The PDK used here is ASAP7 with modified .lib files: the timing, capacitance and power values were changed, while the .lef, .gds and wire RC files are unchanged. All results below are for the modified .lib, and differ from what the original PDK gives.

`src/rtl/muldiv_pkg.sv`:
```
// Shared types and op-decode helpers for the RV32M multiply/divide unit.
package muldiv_pkg;

  // RV32M funct3 encoding of the M-extension ops.
  typedef enum logic [2:0] {
    OP_MUL    = 3'd0,
    OP_MULH   = 3'd1,
    OP_MULHSU = 3'd2,
    OP_MULHU  = 3'd3,
    OP_DIV    = 3'd4,
    OP_DIVU   = 3'd5,
    OP_REM    = 3'd6,
    OP_REMU   = 3'd7
  } muldiv_op_e;

  typedef enum logic [1:0] {
    IDLE = 2'd0,
    CALC = 2'd1,
    DONE = 2'd2
  } muldiv_state_e;

  // Divide and remainder ops occupy the upper half of the encoding.
  function automatic logic is_div(input muldiv_op_e op);
    return op[2];
  endfunction

  // Operand A (rs1) is treated as two's complement.
  function automatic logic a_signed(input muldiv_op_e op);
    return (op == OP_MULH) || (op == OP_MULHSU) || (op == OP_DIV) || (op == OP_REM);
  endfunction

  // Operand B (rs2) is treated as two's complement.
  function automatic logic b_signed(input muldiv_op_e op);
    return (op == OP_MULH) || (op == OP_DIV) || (op == OP_REM);
  endfunction

endpackage

```
`src/rtl/muldiv_unit.sv`:
```
// Iterative RV32M multiply/divide unit: radix-2 shift-add multiply and
// restoring divide on operand magnitudes, one bit per cycle, with the sign
// applied on the final iteration. Divide-by-zero and signed overflow bypass
// the iteration and finish two cycles after accept.
module muldiv_unit
  import muldiv_pkg::*;
#(
  parameter int XLEN = 32
) (
  input  logic            clk_i,
  input  logic            rst_i,
  input  logic            start_i,
  input  logic [2:0]      op_i,
  input  logic [XLEN-1:0] rs1_i,
  input  logic [XLEN-1:0] rs2_i,
  output logic            busy_o,
  output logic            done_o,
  output logic [XLEN-1:0] result_o
);

  localparam int CNTW = $clog2(XLEN) + 1;
  localparam logic [XLEN-1:0] MOST_NEG = {1'b1, {(XLEN-1){1'b0}}};

  // Architectural state.
  muldiv_state_e   r_state;
  muldiv_op_e      r_op;
  logic [XLEN-1:0] r_a;       // |A|: multiplicand
  logic [XLEN-1:0] r_b;       // |B|: divisor
  logic [XLEN-1:0] r_acc;     // product high half / partial remainder / special result
  logic [XLEN-1:0] r_shf;     // multiplier bits out, or dividend bits out / quotient bits in
  logic [CNTW-1:0] r_cnt;
  logic            r_neg_a;
  logic            r_neg_b;
  logic            r_spec;    // special-case result parked in r_acc, not yet published
  logic            r_busy;
  logic            r_done;
  logic [XLEN-1:0] r_result;

  // Accept-time decode of the request.
  muldiv_op_e      w_op;
  logic            w_neg_a;
  logic            w_neg_b;
  logic [XLEN-1:0] w_mag_a;
  logic [XLEN-1:0] w_mag_b;
  logic            w_div0;
  logic            w_ovf;
  logic [XLEN-1:0] w_spec_val;

  assign w_op    = muldiv_op_e'(op_i);
  assign w_neg_a = a_signed(w_op) & rs1_i[XLEN-1];
  assign w_neg_b = b_signed(w_op) & rs2_i[XLEN-1];
  // Negating the most-negative value yields 2^(XLEN-1), which is exactly
  // its magnitude when read as unsigned.
  assign w_mag_a = w_neg_a ? -rs1_i : rs1_i;
  assign w_mag_b = w_neg_b ? -rs2_i : rs2_i;
  assign w_div0  = is_div(w_op) && (rs2_i == '0);
  assign w_ovf   = ((w_op == OP_DIV) || (w_op == OP_REM)) &&
                   (rs1_i == MOST_NEG) && (rs2_i == '1);

  // Special-case results: divide by zero, then signed overflow.
  always_comb begin
    // NOTE: every always_comb output gets a default first so no path infers a latch.
    w_spec_val = '0;
    if (w_div0) begin
      w_spec_val = ((w_op == OP_DIV) || (w_op == OP_DIVU)) ? '1 : rs1_i;
    end else if (w_ovf) begin
      w_spec_val = (w_op == OP_DIV) ? MOST_NEG : '0;
    end
  end

  // One multiply step: conditionally add, then shift {acc, shf} right.
  logic [XLEN:0]   w_sum;
  logic [XLEN-1:0] w_mul_acc;
  logic [XLEN-1:0] w_mul_shf;

  assign w_sum     = {1'b0, r_acc} + {1'b0, r_a};
  assign w_mul_acc = r_shf[0] ? w_sum[XLEN:1] : {1'b0, r_acc[XLEN-1:1]};
  assign w_mul_shf = {(r_shf[0] ? w_sum[0] : r_acc[0]), r_shf[XLEN-1:1]};

  // One restoring-divide step: shift in the next dividend bit, trial subtract.
  logic [XLEN:0]   w_rem_sh;
  logic [XLEN-1:0] w_diff;
  logic            w_ge;
  logic [XLEN-1:0] w_div_acc;
  logic [XLEN-1:0] w_div_shf;

  assign w_rem_sh  = {r_acc, r_shf[XLEN-1]};
  assign w_ge      = (w_rem_sh >= {1'b0, r_b});
  // When the subtraction is kept the true difference is below |B|, so the
  // low XLEN bits are exact.
  assign w_diff    = w_rem_sh[XLEN-1:0] - r_b;
  assign w_div_acc = w_ge ? w_diff : w_rem_sh[XLEN-1:0];
  assign w_div_shf = {r_shf[XLEN-2:0], w_ge};

  // Next datapath values; shared registers serve both algorithms.
  logic [XLEN-1:0]   w_acc_n;
  logic [XLEN-1:0]   w_shf_n;
  logic [2*XLEN-1:0] w_prod;
  logic [2*XLEN-1:0] w_prod_fix;
  logic [XLEN-1:0]   w_quo;
  logic [XLEN-1:0]   w_rem;
  logic [XLEN-1:0]   w_final;

  assign w_acc_n    = is_div(r_op) ? w_div_acc : w_mul_acc;
  assign w_shf_n    = is_div(r_op) ? w_div_shf : w_mul_shf;
  assign w_prod     = {w_acc_n, w_shf_n};
  assign w_prod_fix = (r_neg_a ^ r_neg_b) ? -w_prod : w_prod;
  assign w_quo      = (r_neg_a ^ r_neg_b) ? -w_shf_n : w_shf_n;
  assign w_rem      = r_neg_a ? -w_acc_n : w_acc_n;

  // Sign-corrected result selection for the final iteration.
  always_comb begin
    w_final = w_prod_fix[XLEN-1:0];
    case (r_op)
      OP_MUL:                       w_final = w_prod_fix[XLEN-1:0];
      OP_MULH, OP_MULHSU, OP_MULHU: w_final = w_prod_fix[2*XLEN-1:XLEN];
      OP_DIV, OP_DIVU:              w_final = w_quo;
      default:                      w_final = w_rem;
    endcase
  end

  // Control FSM and datapath registers.
  always_ff @(posedge clk_i) begin
    // NOTE: datapath registers are reset along with control so an aborted
    // operation leaves nothing stale behind; sequential state uses <= only.
    if (rst_i) begin
      r_state  <= IDLE;
      r_op     <= OP_MUL;
      r_a      <= '0;
      r_b      <= '0;
      r_acc    <= '0;
      r_shf    <= '0;
      r_cnt    <= '0;
      r_neg_a  <= 1'b0;
      r_neg_b  <= 1'b0;
      r_spec   <= 1'b0;
      r_busy   <= 1'b0;
      r_done   <= 1'b0;
      r_result <= '0;
    end else begin
      case (r_state)
        IDLE: begin
          if (start_i) begin
            r_op    <= w_op;
            r_a     <= w_mag_a;
            r_b     <= w_mag_b;
            r_neg_a <= w_neg_a;
            r_neg_b <= w_neg_b;
            r_cnt   <= CNTW'(XLEN);
            r_busy  <= 1'b1;
            if (w_div0 || w_ovf) begin
              r_acc   <= w_spec_val;
              r_shf   <= '0;
              r_spec  <= 1'b1;
              r_state <= DONE;
            end else begin
              r_acc   <= '0;
              r_shf   <= is_div(w_op) ? w_mag_a : w_mag_b;
              r_state <= CALC;
            end
          end
        end

        CALC: begin
          r_acc <= w_acc_n;
          r_shf <= w_shf_n;
          r_cnt <= r_cnt - CNTW'(1);
          if (r_cnt == CNTW'(1)) begin
            r_result <= w_final;
            r_done   <= 1'b1;
            r_state  <= DONE;
          end
        end

        DONE: begin
          if (r_spec) begin
            // Special case publishes its parked result one cycle after entry.
            r_result <= r_acc;
            r_done   <= 1'b1;
            r_spec   <= 1'b0;
          end else begin
            r_done  <= 1'b0;
            r_busy  <= 1'b0;
            r_state <= IDLE;
          end
        end

        default: r_state <= IDLE;
      endcase
    end
  end

  assign busy_o   = r_busy;
  assign done_o   = r_done;
  assign result_o = r_result;

endmodule

```
`config.mk`:
```
export PLATFORM = asap7
export DESIGN_NAME = muldiv_unit
export DESIGN_NICKNAME = d
export VERILOG_FILES = /design/src/rtl/muldiv_pkg.sv /design/src/rtl/muldiv_unit.sv
export SDC_FILE = /design/constraint.sdc
export NUM_CORES = 1
export LEC_CHECK = 0
export BC_NLDM_LIB_FILES = /design/modified/asap7sc7p5t_AO_RVT_FF_nldm_211120.lib /design/modified/asap7sc7p5t_INVBUF_RVT_FF_nldm_220122.lib /design/modified/asap7sc7p5t_OA_RVT_FF_nldm_211120.lib /design/modified/asap7sc7p5t_SIMPLE_RVT_FF_nldm_211120.lib /design/modified/asap7sc7p5t_SEQ_RVT_FF_nldm_220123.lib
export CORE_MARGIN = 1
export CORE_UTILIZATION = 40
export CORNER = BC
export DETAILED_ROUTE_END_ITERATION = 8
export DONT_BUFFER_PORTS = 1
export PLACE_DENSITY = 0.65
export SYNTH_ARGS = -nofsm -noshare
export SYNTH_HDL_FRONTEND = slang
export SYNTH_SLANG_ARGS = --single-unit
```
`constraint.sdc`:
```
# times in ps, capacitances in fF
create_clock -name clk_i -period 1290 [get_ports clk_i]
set_input_delay 0 -clock clk_i [delete_from_list [all_inputs] [get_ports clk_i]]
set_output_delay 0 -clock clk_i [all_outputs]
set_load 3 [all_outputs]
```
`asap7_excerpts/config.mk`:
```
# From asap7/config.mk (excerpt)
# The design's config.mk overrides what is set with ?=.
export DONT_USE_CELLS          = *x1p*_ASAP7* *xp*_ASAP7*
export DONT_USE_CELLS          += SDF* ICG*
export IO_PLACER_H             ?= M4
export IO_PLACER_V             ?= M5
export MIN_ROUTING_LAYER       ?= M2
export MIN_CLK_ROUTING_LAYER   ?= M4
export MAX_ROUTING_LAYER       ?= M7
```
`asap7_excerpts/tech.lef`:
```
# From asap7/lef/asap7_tech_1x_201209.lef (excerpt)
LAYER M2
  TYPE ROUTING ;
  DIRECTION HORIZONTAL ;
  WIDTH 0.018 ;
  PITCH 0.045 0.036 ;
END M2
LAYER M3
  TYPE ROUTING ;
  DIRECTION VERTICAL ;
  PITCH 0.036 ;
  WIDTH 0.018 ;
END M3
LAYER M4
  TYPE ROUTING ;
  DIRECTION HORIZONTAL ;
  PITCH 0.048 ;
  WIDTH 0.024 ;
END M4
LAYER M5
  TYPE ROUTING ;
  DIRECTION VERTICAL ;
  PITCH 0.048 ;
  WIDTH 0.024 ;
END M5
LAYER M6
  TYPE ROUTING ;
  DIRECTION HORIZONTAL ;
  PITCH 0.064 ;
  WIDTH 0.032 ;
END M6
LAYER M7
  TYPE ROUTING ;
  DIRECTION VERTICAL ;
  PITCH 0.064 ;
  WIDTH 0.032 ;
  TYPE ROUTING ;
  DIRECTION VERTICAL ;
END M7
# From asap7/lef/asap7sc7p5t_28_R_1x_220121a.lef (excerpt)
SITE asap7sc7p5t
  CLASS CORE ;
  SIZE 0.054 BY 0.270 ;
END asap7sc7p5t
```
`asap7_excerpts/setRC.tcl`:
```
# From asap7/setRC.tcl (excerpt)
# kohm/um and fF/um, for estimates until the routed wires are extracted.
set_layer_rc -layer M2 -resistance 4.62311E-02 -capacitance 1.84542E-01
set_layer_rc -layer M3 -resistance 3.63251E-02 -capacitance 1.53955E-01
set_layer_rc -layer M4 -resistance 2.03083E-02 -capacitance 1.89434E-01
set_layer_rc -layer M5 -resistance 1.93005E-02 -capacitance 1.71593E-01
set_layer_rc -layer M6 -resistance 1.18619E-02 -capacitance 1.76146E-01
set_layer_rc -layer M7 -resistance 1.25311E-02 -capacitance 1.47030E-01
set_wire_rc -signal -resistance 3.23151E-02 -capacitance 1.73323E-01
set_wire_rc -clock -resistance 5.13971E-02 -capacitance 1.44549E-01
```
`asap7_excerpts/modified/cells.lib`:
```
/* modified .lib (not the original values) */
/* Excerpt of the modified library that the flow read. Cells: for some kinds of gate, the type with
   the most instances after synthesis. Some cells of the worst setup path after synthesis are
   included. Delay tables are given for some arcs of that path, cut to the rows and columns near its
   slews and loads. Of an arc's conditions, only those that set its delay on the path are kept.
   Further tables are examples, with their first few index points only. Units and nominal
   conditions, the same in each file, are given once. Everything else is left out. */
/* /design/modified/asap7sc7p5t_AO_RVT_FF_nldm_211120.lib (modified) */
library (asap7sc7p5t_AO_RVT_FF_nldm_211120) {
  delay_model : table_lookup;
  capacitive_load_unit (1,ff);
  leakage_power_unit : "1pW";
  time_unit : "1ps";
  voltage_unit : "1V";
  nom_voltage : 0.77;
  lu_table_template (delay_template_7x7_x1) {
    variable_1 : input_net_transition;
    variable_2 : total_output_net_capacitance;
  }
  power_lut_template (power_template_7x7_x1) {
    variable_1 : input_transition_time;
    variable_2 : total_output_net_capacitance;
  }
  cell (AO21x1_ASAP7_75t_R) {
    area : 0.08748;
    leakage_power () {
      value : 75.4539;
    }
    pin (Y) {
      direction : output;
      function : "(A1 * A2) + (B)";
      max_capacitance : 46.08;
      internal_power () {
        related_pin : "B";
        when : "(!A1 * !A2)";
        rise_power (power_template_7x7_x1) {
          index_1 ("5, 10");
          index_2 ("0.72, 1.44, 2.88");
          values ( \
            "0.140756, 0.147378, 0.153121", \
            "0.133998, 0.139447, 0.14539" \
          );
        }
      }
    }
    pin (A1) {
      direction : input;
      capacitance : 0.452606;
      rise_capacitance : 0.452606;
      fall_capacitance : 0.446466;
    }
    pin (A2) {
      direction : input;
      capacitance : 0.462946;
      rise_capacitance : 0.462946;
      fall_capacitance : 0.462821;
    }
    pin (B) {
      direction : input;
      capacitance : 0.463158;
      rise_capacitance : 0.457577;
      fall_capacitance : 0.463158;
    }
  }
  cell (AO32x1_ASAP7_75t_R) {
    area : 0.11664;
    pin (Y) {
      direction : output;
      function : "(A1 * A2 * A3) + (B1 * B2)";
      max_capacitance : 46.08;
      timing () {
        related_pin : "A3";
        timing_sense : positive_unate;
        timing_type : combinational;
        when : "(A1 * A2 * !B1 * !B2)";
        cell_rise (delay_template_7x7_x1) {
          index_1 ("5, 10");
          index_2 ("0.72, 1.44");
          values ( \
            "22.7583, 26.1173", \
            "23.7237, 27.0877" \
          );
        }
      }
    }
    pin (A1) {
      direction : input;
      capacitance : 0.405831;
      rise_capacitance : 0.402254;
      fall_capacitance : 0.405831;
    }
    pin (A2) {
      direction : input;
      capacitance : 0.342908;
      rise_capacitance : 0.342908;
      fall_capacitance : 0.340463;
    }
    pin (A3) {
      direction : input;
      capacitance : 0.377737;
      rise_capacitance : 0.377737;
      fall_capacitance : 0.375097;
    }
    pin (B1) {
      direction : input;
      capacitance : 0.354714;
      rise_capacitance : 0.354166;
      fall_capacitance : 0.354714;
    }
    pin (B2) {
      direction : input;
      capacitance : 0.323455;
      rise_capacitance : 0.323455;
      fall_capacitance : 0.319707;
    }
  }
}
/* /design/modified/asap7sc7p5t_INVBUF_RVT_FF_nldm_220122.lib (modified) */
library (asap7sc7p5t_INVBUF_RVT_FF_nldm_211120) {
  lu_table_template (delay_template_7x7_x1) {
    variable_1 : input_net_transition;
    variable_2 : total_output_net_capacitance;
  }
  cell (BUFx2_ASAP7_75t_R) {
    area : 0.0729;
    leakage_power () {
      value : 86.1088;
    }
    pin (Y) {
      direction : output;
      function : "A";
      max_capacitance : 92.16;
      timing () {
        related_pin : "A";
        timing_sense : positive_unate;
        timing_type : combinational;
        cell_rise (delay_template_7x7_x1) {
          index_1 ("10, 20");
          index_2 ("1.44, 2.88, 5.76");
          values ( \
            "16.2437, 18.8505, 23.4876", \
            "19.3317, 21.9222, 26.5475" \
          );
        }
      }
    }
    pin (A) {
      direction : input;
      capacitance : 0.432782;
      rise_capacitance : 0.432782;
      fall_capacitance : 0.43253;
    }
  }
  cell (INVx1_ASAP7_75t_R) {
    area : 0.04374;
    leakage_power () {
      value : 17.9389;
    }
    pin (Y) {
      direction : output;
      function : "!A";
      max_capacitance : 46.08;
      timing () {
        related_pin : "A";
        timing_sense : negative_unate;
        timing_type : combinational;
        cell_rise (delay_template_7x7_x1) {
          index_1 ("20, 40");
          index_2 ("0.72, 1.44");
          values ( \
            "11.466, 15.2521", \
            "15.289, 20.3098" \
          );
        }
      }
    }
    pin (A) {
      direction : input;
      capacitance : 0.704227;
      rise_capacitance : 0.704188;
      fall_capacitance : 0.704227;
    }
  }
}
/* /design/modified/asap7sc7p5t_OA_RVT_FF_nldm_211120.lib (modified) */
library (asap7sc7p5t_OA_RVT_FF_nldm_211120) {
  lu_table_template (delay_template_7x7_x1) {
    variable_1 : input_net_transition;
    variable_2 : total_output_net_capacitance;
  }
  cell (OA211x2_ASAP7_75t_R) {
    area : 0.11664;
    leakage_power () {
      value : 109.87;
    }
    pin (Y) {
      direction : output;
      function : "(A1 * B * C) + (A2 * B * C)";
      max_capacitance : 92.16;
    }
    pin (A1) {
      direction : input;
      capacitance : 0.492461;
      rise_capacitance : 0.488341;
      fall_capacitance : 0.492461;
    }
    pin (A2) {
      direction : input;
      capacitance : 0.519081;
      rise_capacitance : 0.518761;
      fall_capacitance : 0.519081;
    }
    pin (B) {
      direction : input;
      capacitance : 0.397685;
      rise_capacitance : 0.397685;
      fall_capacitance : 0.391565;
    }
    pin (C) {
      direction : input;
      capacitance : 0.407008;
      rise_capacitance : 0.407008;
      fall_capacitance : 0.399619;
    }
  }
  cell (OA221x2_ASAP7_75t_R) {
    area : 0.23328;
    pin (Y) {
      direction : output;
      function : "(A1 * B1 * C) + (A1 * B2 * C) + (A2 * B1 * C) + (A2 * B2 * C)";
      max_capacitance : 92.16;
      timing () {
        related_pin : "B2";
        timing_sense : positive_unate;
        timing_type : combinational;
        when : "(A1 * !A2 * !B1 * C)";
        cell_fall (delay_template_7x7_x1) {
          index_1 ("5, 10, 20");
          index_2 ("1.44, 2.88");
          values ( \
            "27.4705, 30.8417", \
            "28.9637, 32.3305", \
            "32.5258, 35.8808" \
          );
        }
      }
    }
    pin (A1) {
      direction : input;
      capacitance : 0.875233;
      rise_capacitance : 0.875233;
      fall_capacitance : 0.867998;
    }
    pin (A2) {
      direction : input;
      capacitance : 0.932759;
      rise_capacitance : 0.932759;
      fall_capacitance : 0.917963;
    }
    pin (B1) {
      direction : input;
      capacitance : 0.85788;
      rise_capacitance : 0.85788;
      fall_capacitance : 0.851534;
    }
    pin (B2) {
      direction : input;
      capacitance : 0.918172;
      rise_capacitance : 0.918172;
      fall_capacitance : 0.904687;
    }
    pin (C) {
      direction : input;
      capacitance : 0.896895;
      rise_capacitance : 0.895421;
      fall_capacitance : 0.896895;
    }
  }
}
/* /design/modified/asap7sc7p5t_SIMPLE_RVT_FF_nldm_211120.lib (modified) */
library (asap7sc7p5t_SIMPLE_RVT_FF_nldm_250407) {
  lu_table_template (delay_template_7x7) {
    variable_1 : input_net_transition;
    variable_2 : total_output_net_capacitance;
  }
  power_lut_template (power_template_7x7) {
    variable_1 : input_transition_time;
    variable_2 : total_output_net_capacitance;
  }
  cell (AND2x2_ASAP7_75t_R) {
    area : 0.08748;
    cell_leakage_power : 95.959;
    leakage_power () {
      value : 95.959;
    }
    pin (Y) {
      direction : output;
      function : "(A * B)";
      max_capacitance : 92.16;
    }
    pin (A) {
      direction : input;
      capacitance : 0.429801;
      rise_capacitance : 0.429801;
      fall_capacitance : 0.421219;
    }
    pin (B) {
      direction : input;
      capacitance : 0.438528;
      rise_capacitance : 0.437866;
      fall_capacitance : 0.438528;
    }
  }
  cell (AND5x1_ASAP7_75t_R) {
    area : 0.11664;
    pin (Y) {
      direction : output;
      function : "(A * B * C * D * E)";
      max_capacitance : 368.64;
      timing () {
        related_pin : "D";
        timing_sense : positive_unate;
        timing_type : combinational;
        cell_rise (delay_template_7x7) {
          index_1 ("10, 20, 40");
          index_2 ("5.76, 11.52");
          values ( \
            "43.2459, 59.0196", \
            "44.5566, 60.3103", \
            "46.6547, 62.4619" \
          );
        }
      }
    }
    pin (A) {
      direction : input;
      capacitance : 0.429994;
      rise_capacitance : 0.428575;
      fall_capacitance : 0.429994;
    }
    pin (B) {
      direction : input;
      capacitance : 0.39599;
      rise_capacitance : 0.39599;
      fall_capacitance : 0.38829;
    }
    pin (C) {
      direction : input;
      capacitance : 0.394916;
      rise_capacitance : 0.394916;
      fall_capacitance : 0.38653;
    }
    pin (D) {
      direction : input;
      capacitance : 0.394671;
      rise_capacitance : 0.394671;
      fall_capacitance : 0.385825;
    }
    pin (E) {
      direction : input;
      capacitance : 0.425908;
      rise_capacitance : 0.425908;
      fall_capacitance : 0.416402;
    }
  }
  cell (FAx1_ASAP7_75t_R) {
    area : 0.20412;
    pin (CON) {
      direction : output;
      function : "(!A * !B) + (!A * !CI) + (!B * !CI)";
      max_capacitance : 46.08;
      timing () {
        related_pin : "CI";
        timing_sense : negative_unate;
        timing_type : combinational;
        when : "(A * !B)";
        cell_fall (delay_template_7x7) {
          index_1 ("10, 20, 40, 80");
          index_2 ("0.72, 1.44, 2.88, 5.76");
          values ( \
            "13.6825, 17.0527, 23.628, 36.5874", \
            "16.8797, 20.3565, 26.9497, 39.9524", \
            "21.1825, 25.7656, 33.5152, 46.7282", \
            "26.6252, 32.5766, 42.7898, 59.2958" \
          );
        }
      }
    }
    pin (SN) {
      direction : output;
      function : "(A * B * !CI) + (A * !B * CI) + (!A * B * CI) + (!A * !B * !CI)";
      max_capacitance : 46.08;
    }
    pin (A) {
      direction : input;
      capacitance : 1.47116;
      rise_capacitance : 1.47116;
      fall_capacitance : 1.46981;
    }
    pin (B) {
      direction : input;
      capacitance : 1.61423;
      rise_capacitance : 1.61187;
      fall_capacitance : 1.61423;
    }
    pin (CI) {
      direction : input;
      capacitance : 1.18893;
      rise_capacitance : 1.18731;
      fall_capacitance : 1.18893;
    }
  }
  cell (MAJx2_ASAP7_75t_R) {
    area : 0.13122;
    cell_leakage_power : 97.9634;
    leakage_power () {
      value : 97.9634;
    }
    pin (Y) {
      direction : output;
      function : "(A * B) + (A * C) + (B * C)";
      max_capacitance : 92.16;
    }
    pin (A) {
      direction : input;
      capacitance : 0.475264;
      rise_capacitance : 0.475264;
      fall_capacitance : 0.475044;
    }
    pin (B) {
      direction : input;
      capacitance : 0.900504;
      rise_capacitance : 0.892548;
      fall_capacitance : 0.900504;
    }
    pin (C) {
      direction : input;
      capacitance : 0.775483;
      rise_capacitance : 0.773647;
      fall_capacitance : 0.775483;
    }
  }
  cell (NAND2x1_ASAP7_75t_R) {
    area : 0.08748;
    cell_leakage_power : 54.0369;
    leakage_power () {
      value : 54.0369;
    }
    pin (Y) {
      direction : output;
      function : "(!A) + (!B)";
      max_capacitance : 46.08;
      timing () {
        related_pin : "A";
        timing_sense : negative_unate;
        timing_type : combinational;
        cell_rise (delay_template_7x7) {
          index_1 ("5, 10");
          index_2 ("0.72, 1.44, 2.88");
          values ( \
            "7.67739, 9.65963, 13.5128", \
            "9.30004, 11.2941, 15.1735" \
          );
        }
      }
    }
    pin (A) {
      direction : input;
      capacitance : 0.981872;
      rise_capacitance : 0.981872;
      fall_capacitance : 0.951232;
    }
    pin (B) {
      direction : input;
      capacitance : 0.9833;
      rise_capacitance : 0.981835;
      fall_capacitance : 0.9833;
    }
  }
  cell (NOR2x1_ASAP7_75t_R) {
    area : 0.08748;
    cell_leakage_power : 23.8539;
    leakage_power () {
      value : 23.8539;
    }
    pin (Y) {
      direction : output;
      function : "(!A * !B)";
      max_capacitance : 46.08;
    }
    pin (A) {
      direction : input;
      capacitance : 0.81708;
      rise_capacitance : 0.789563;
      fall_capacitance : 0.81708;
    }
    pin (B) {
      direction : input;
      capacitance : 0.828143;
      rise_capacitance : 0.828143;
      fall_capacitance : 0.826673;
    }
  }
  cell (NOR3x1_ASAP7_75t_R) {
    area : 0.16038;
    pin (Y) {
      direction : output;
      function : "(!A * !B * !C)";
      max_capacitance : 46.08;
      timing () {
        related_pin : "A";
        timing_sense : negative_unate;
        timing_type : combinational;
        cell_rise (delay_template_7x7) {
          index_1 ("10, 20");
          index_2 ("0.72, 1.44, 2.88, 5.76");
          values ( \
            "12.6855, 15.9731, 22.2273, 34.4574", \
            "15.3911, 19.7188, 26.8909, 39.1604" \
          );
        }
      }
    }
    pin (A) {
      direction : input;
      capacitance : 1.07642;
      rise_capacitance : 1.07642;
      fall_capacitance : 1.07289;
    }
    pin (B) {
      direction : input;
      capacitance : 1.04737;
      rise_capacitance : 1.01042;
      fall_capacitance : 1.04737;
    }
    pin (C) {
      direction : input;
      capacitance : 1.0179;
      rise_capacitance : 0.976927;
      fall_capacitance : 1.0179;
    }
  }
  cell (OR3x1_ASAP7_75t_R) {
    area : 0.08748;
    cell_leakage_power : 47.3244;
    leakage_power () {
      value : 47.3244;
    }
    pin (Y) {
      direction : output;
      function : "(A) + (B) + (C)";
      max_capacitance : 46.08;
    }
    pin (A) {
      direction : input;
      capacitance : 0.594862;
      rise_capacitance : 0.594862;
      fall_capacitance : 0.593745;
    }
    pin (B) {
      direction : input;
      capacitance : 0.558;
      rise_capacitance : 0.547329;
      fall_capacitance : 0.558;
    }
    pin (C) {
      direction : input;
      capacitance : 0.588104;
      rise_capacitance : 0.576178;
      fall_capacitance : 0.588104;
    }
  }
  cell (OR5x1_ASAP7_75t_R) {
    area : 0.11664;
    pin (Y) {
      direction : output;
      function : "(A) + (B) + (C) + (D) + (E)";
      max_capacitance : 46.08;
      timing () {
        related_pin : "E";
        timing_sense : positive_unate;
        timing_type : combinational;
        cell_rise (delay_template_7x7) {
          index_1 ("5, 10, 20");
          index_2 ("0.72, 1.44");
          values ( \
            "15.1436, 17.6", \
            "16.8048, 19.2505", \
            "20.0179, 22.4354" \
          );
        }
      }
    }
    pin (A) {
      direction : input;
      capacitance : 0.516279;
      rise_capacitance : 0.516279;
      fall_capacitance : 0.514547;
    }
    pin (B) {
      direction : input;
      capacitance : 0.475455;
      rise_capacitance : 0.465086;
      fall_capacitance : 0.475455;
    }
    pin (C) {
      direction : input;
      capacitance : 0.473631;
      rise_capacitance : 0.46276;
      fall_capacitance : 0.473631;
    }
    pin (D) {
      direction : input;
      capacitance : 0.474001;
      rise_capacitance : 0.462285;
      fall_capacitance : 0.474001;
    }
    pin (E) {
      direction : input;
      capacitance : 0.511101;
      rise_capacitance : 0.498638;
      fall_capacitance : 0.511101;
    }
  }
  cell (XNOR2x2_ASAP7_75t_R) {
    area : 0.16038;
    cell_leakage_power : 100.337;
    leakage_power () {
      value : 100.337;
    }
    pin (Y) {
      direction : output;
      function : "(A * B) + (!A * !B)";
      max_capacitance : 92.16;
      timing () {
        related_pin : "B";
        timing_sense : negative_unate;
        timing_type : combinational;
        when : "!A";
        cell_fall (delay_template_7x7) {
          index_1 ("5, 10");
          index_2 ("1.44, 2.88");
          values ( \
            "42.4888, 46.9776", \
            "44.565, 49.045" \
          );
        }
      }
      internal_power () {
        related_pin : "B";
        rise_power (power_template_7x7) {
          index_1 ("5, 10");
          index_2 ("1.44, 2.88, 5.76");
          values ( \
            "1.33251, 1.35354, 1.37139", \
            "1.31978, 1.33955, 1.35849" \
          );
        }
      }
    }
    pin (A) {
      direction : input;
      capacitance : 0.790035;
      rise_capacitance : 0.785356;
      fall_capacitance : 0.790035;
    }
    pin (B) {
      direction : input;
      capacitance : 0.740468;
      rise_capacitance : 0.740468;
      fall_capacitance : 0.670298;
    }
  }
}
/* /design/modified/asap7sc7p5t_SEQ_RVT_FF_nldm_220123.lib (modified) */
library (asap7sc7p5t_SEQ_RVT_FF_nldm_220123) {
  lu_table_template (delay_template_7x7) {
    variable_1 : input_net_transition;
    variable_2 : total_output_net_capacitance;
  }
  power_lut_template (passive_power_template_7x1) {
    variable_1 : input_transition_time;
  }
  cell (DFFHQNx1_ASAP7_75t_R) {
    area : 0.2916;
    leakage_power () {
      value : 140.149;
    }
    pin (QN) {
      direction : output;
      function : "IQN";
      max_capacitance : 46.08;
      timing () {
        related_pin : "CLK";
        timing_sense : non_unate;
        timing_type : rising_edge;
        cell_fall (delay_template_7x7) {
          index_1 ("5, 10");
          index_2 ("1.44, 2.88, 5.76");
          values ( \
            "58.3361, 67.7518, 82.1936", \
            "60.8269, 70.2448, 84.685" \
          );
        }
      }
    }
    pin (CLK) {
      direction : input;
      capacitance : 0.51679;
      rise_capacitance : 0.512275;
      fall_capacitance : 0.51679;
      internal_power () {
        when : "(!D * !QN)";
        fall_power (passive_power_template_7x1) {
          index_1 ("5, 10, 20");
          values ( \
            "1.1679, 1.15847, 1.15008" \
          );
        }
      }
    }
    pin (D) {
      direction : input;
      capacitance : 0.615136;
      rise_capacitance : 0.615136;
      fall_capacitance : 0.613063;
    }
    ff (IQN,IQNN) {
      clocked_on : "CLK";
      next_state : "!D";
    }
  }
}
```
(results with the modified .lib)
* Cells and area after synthesis, for the excerpt's cell types
** Instances and area
- AO21x1 :: number 233, area 20.383 sq um
- BUFx2 :: number 215, area 15.674 sq um
- NAND2x1 :: number 193, area 16.884 sq um
- AND2x2 :: number 192, area 16.796 sq um
- DFFHQNx1 :: number 176, area 51.322 sq um
- XNOR2x2 :: number 165, area 26.463 sq um
- OA211x2 :: number 159, area 18.546 sq um
- INVx1 :: number 139, area 6.080 sq um
- OR3x1 :: number 90, area 7.873 sq um
- NOR2x1 :: number 66, area 5.774 sq um
- AO32x1 :: number 29, area 3.383 sq um
- MAJx2 :: number 25, area 3.280 sq um
- NOR3x1 :: number 19, area 3.047 sq um
- AND5x1 :: number 17, area 1.983 sq um
- OR5x1 :: number 8, area 0.933 sq um
- OA221x2 :: number 5, area 1.166 sq um
- FAx1 :: number 3, area 0.612 sq um
- other types (36) :: number 834, area 102.687 sq um
- all cells :: number 2568, area 302.885 sq um

* Slew, load and delay along the worst setup path after synthesis
Ideal clock, no wire load.
** Start of the path
- Path kind :: reg2reg
- Launch clock arrival :: 0.0 ps
** Arcs
- DFFHQNx1 :: pins CLK->QN, edges rise->fall, input transition 0.0 ps, fanout 2, load 2.05 fF, arc delay 59.8 ps
- BUFx2 :: pins A->Y, edges fall->fall, input transition 33.4 ps, fanout 9, load 6.44 fF, arc delay 32.0 ps
- NOR2x1 :: pins A->Y, edges fall->rise, input transition 22.1 ps, fanout 1, load 1.19 fF, arc delay 18.5 ps
- FAx1 :: pins CI->CON, edges rise->fall, input transition 29.9 ps, fanout 2, load 1.28 fF, arc delay 22.1 ps
- INVx1 :: pins A->Y, edges fall->rise, input transition 29.4 ps, fanout 1, load 1.19 fF, arc delay 16.1 ps
- FAx1 :: pins CI->CON, edges rise->fall, input transition 19.3 ps, fanout 2, load 1.56 fF, arc delay 20.7 ps
- MAJx2 :: pins C->Y, edges fall->fall, input transition 29.4 ps, fanout 1, load 0.78 fF, arc delay 26.3 ps
- MAJx2 :: pins C->Y, edges fall->fall, input transition 7.9 ps, fanout 4, load 2.40 fF, arc delay 24.1 ps
- OA211x2 :: pins A1->Y, edges fall->fall, input transition 12.3 ps, fanout 4, load 2.84 fF, arc delay 31.9 ps
- OA221x2 :: pins B2->Y, edges fall->fall, input transition 17.8 ps, fanout 3, load 1.75 fF, arc delay 32.5 ps
- OA21x2 :: pins A2->Y, edges fall->fall, input transition 13.0 ps, fanout 2, load 1.19 fF, arc delay 22.5 ps
- OA211x2 :: pins A2->Y, edges fall->fall, input transition 9.0 ps, fanout 1, load 0.78 fF, arc delay 26.4 ps
- XOR2x2 :: pins B->Y, edges fall->rise, input transition 11.5 ps, fanout 1, load 0.44 fF, arc delay 41.5 ps
- AND2x2 :: pins B->Y, edges rise->rise, input transition 10.6 ps, fanout 1, load 0.74 fF, arc delay 14.8 ps
- XNOR2x2 :: pins B->Y, edges rise->fall, input transition 6.7 ps, fanout 1, load 0.59 fF, arc delay 40.5 ps
- OA21x2 :: pins A2->Y, edges fall->fall, input transition 11.5 ps, fanout 1, load 0.52 fF, arc delay 20.6 ps
- BUFx3 :: pins A->Y, edges fall->fall, input transition 7.2 ps, fanout 7, load 5.40 fF, arc delay 19.1 ps
- NOR3x1 :: pins A->Y, edges fall->rise, input transition 13.8 ps, fanout 4, load 2.33 fF, arc delay 21.5 ps
- AND5x1 :: pins D->Y, edges rise->rise, input transition 34.2 ps, fanout 3, load 1.38 fF, arc delay 34.0 ps
- AND5x1 :: pins D->Y, edges rise->rise, input transition 16.5 ps, fanout 1, load 0.50 fF, arc delay 29.7 ps
- OR5x1 :: pins E->Y, edges rise->rise, input transition 11.2 ps, fanout 1, load 0.58 fF, arc delay 16.7 ps
- OA21x2 :: pins B->Y, edges rise->rise, input transition 7.8 ps, fanout 1, load 0.38 fF, arc delay 17.8 ps
- AO32x1 :: pins A3->Y, edges rise->rise, input transition 6.9 ps, fanout 1, load 0.43 fF, arc delay 21.8 ps
- BUFx2 :: pins A->Y, edges rise->rise, input transition 11.7 ps, fanout 1, load 0.62 fF, arc delay 15.3 ps
** At the end point
- Data arrival time :: 626.4 ps
- Data required time :: 1265.5 ps
- Setup slack :: 639.2 ps

(results with the modified .lib)
==> metrics.csv <==
metric,value,unit
Post-Syn Area,303,µm²
syn nets,2641,
# rows,101,
CTS max path bufs,2,
post-place setup slack,554,ps
"critical path, cell by cell",XNOR2x2 > AND2x2 > AND2x2 > AO221x1 > AO21x2 > AO211x2 > AO21x1 > AOI221x1 > AND3x2 > AND3x1 > AND3x2 > AND4x2 > AO21x1 > XNOR2x1 > AO221x1 > AO32x1,
vias per cell,9.38,
Worst Path Arrival,804,ps
H-tree depth,4,
largest net degree at the start of global routing,75,
count of pins over their slew limit,0,
Final Hold Vio Count,0,
Worst-Skew Late Latency,72,ps
Iteration-0 DRC Markers,780,
diode count,0,
Clock Skew,12.6,ps
Crit Path Class,reg2reg,
yosys warns,1,
Final setup viols,0,
post-route cell area,320,µm²
WP data required,1342,ps
# IOs,104,
Layout area overhead,5.51,%
worst reg2reg startpoint,r_acc[11]$_SDFFE_PP0P_,
Clock Sinks,176,
MaxCap Viol Count,0,
Die Area,871,µm²
Power per Cell Area,5130,nW/µm²
mean area per synthesized cell,0.118,µm²
"antenna viol nets, final",0,
layout cell share with drive strength beyond 1,45.8,%
vias in the first global route,22800,
Crit path largest cell delay,109,ps
TritonCTS clock tree,built,
DPL Wire Length,7640,µm
Crit path max-delay family,compound AO/OA/AOI/OAI gates,
start point of the worst hold path,rs2_i[12],
dpl cell area,294,µm²
core area,750,µm²
Routed WL per cell,3.56,µm
Final Worst Setup Slack,538,ps
GP Congestion,0.672,
cell taking the most area after synthesis,DFFHQNx1,
R2R Setup Slk,538,ps
Post-synth top flop,DFFHQNx1,
dominant cells by area after synthesis,"DFFHQNx1, XNOR2x2, AO21x1, OA211x2, NAND2x1",
port bufs,0,
"FF+latch count, synth",176,
synth cell count leaders,"AO21x1, BUFx2, NAND2x1",
M4 wire len,1600,µm
share of the synthesized area in the top cell type,16.9,%
outcome,"complete, no violations",
Worst setup SP type,flop,
PostCTS Resize Cnt,0,
fillcell total,3688,
minimum clock period,752,ps
worst-path maximum fanout,25,
worst setup path startpoint,r_acc[11]$_SDFFE_PP0P_,
crit end category,flop,
most common cell in the synthesized netlist,AO21x1,
Nets,2689,
worst slew pin tran,252,ps
die width,29.5,µm
register area share after synthesis,16.9,%
drt drc,0,
Peak Freq,1330,MHz
Static Leak,185,nW
Fin Setup TNS,0,ps
CTS Buf Count,17,
first-pass GRT wire length,14400,µm
grt ovf,0,
Total GRT Usage,13.8,%
cells after synthesis,2568,
final core occ,42.6,%
Via Count,27000,
RSZ-0062 raised after global routing,no,
Routed WL,10300,µm
Netlist cell types,53,
WL M2,3420,µm
CP max stage cell,DFFHQNx1,
Detailed Routing Iterations Pass 1,4,
maximum vdd drop,1.75,mV
max_slew headroom,21.3,%
CP bufs+invs,0,
crit share post-route,58.3,%
M3 wire length,4800,µm
clock slew at reported path FFs,15,ps
Hold Crit Class,in2reg,
clock root cell,BUFx8,
Top Layer Used,M7,
Die H,29.5,µm
Initial Util,40.4,%
"Async S/R FF share, synth",0,%
cell usage in the layout (no fill, tap or decap), types with 90 or more instances in the layout:
master	count
XNOR2x2	165
OA21x2	154
AND2x2	192
OR3x1	90
NAND2x1	192
AO21x1	233
OA211x2	159
BUFx2	252
INVx1	137
DFFHQNx1	175
where the power goes:
group          switching, W  total [W]  internal (W)
combinational      0.000366   0.000904      0.000537
sequential        0.0000483   0.000442      0.000394
clock             0.0000978   0.000294      0.000196
area by class of cell:
type	instances	area (µm²)	area share [%]
clock buffers	19	5.63	1.76
clock inverters	13	1.90	0.593
inverters	144	6.42	2.01
multi-input cells	2014	227	71.1
flip-flops and latches	176	51.4	16.1
well taps	253	7.38	2.31
repair buffers	263	19.6	6.12
routing by layer:
layer  track usage [%]  vias to the layer above
M1                   -                     9289
M2                30.2                    14800
M3                27.0                     2614
M4                6.09                      308
M5                3.79                       11
M6              0.0284                        6
M7               0.148                        -
worst paths after layout:
check | to | depth (start not counted)
worst min-delay path | r_b[12]$_SDFFE_PP0P_ | 4
worst max register to register | result_o[23]$_SDFFE_PP0P_ | 16
worst max-delay path | result_o[23]$_SDFFE_PP0P_ | 16
worst min register to register | result_o[17]$_SDFFE_PP0P_ | 2
registers in the layout (all words and copies together) (netlist names):
register	count
busy_o	1
done_o	1
r_a	32
r_acc	32
r_b	32
r_cnt	6
r_neg_a	1
r_neg_b	1
r_op	3
r_shf	32
r_spec	1
r_state	2
result_o	32
kinds of logic (layout without fill, tap and decap cells):
family	count (synthesis)	count (layout)	synth area share [%]
AOI/OAI and AO/OA	887	887	34.2
xor gates and xnor gates	257	257	13.7
adders and majority gates	28	28	1.29
buffers and inverters	378	439	8.02
DFF	176	176	16.9
and+or+nand+nor	842	842	25.9
per-stage QoR:
stage	std cells	power (W)	hold WS [ps]
CTS	2877	0.00162	0.0410
floorplan	2568	0.00122	2.15
finish	2882	0.00164	2.28
global placement	2596	0.00129	-1.93
global route	2882	0.00167	0.684
detailed placement	2598	0.00129	-1.95
worst min-delay path, delay by kind of cell:
family	cells	cell delay [ps]
xor gates and xnor gates	1	34
buffers and inverters	2	30
AOI/OAI and AO/OA	1	25
timing repair:
item | in CTS | in global routing
hold endpoints to repair | 147 | 9
hold buffers | 247 | 5
setup buffers | 0 | 0
(Power assumes the default switching activity.)
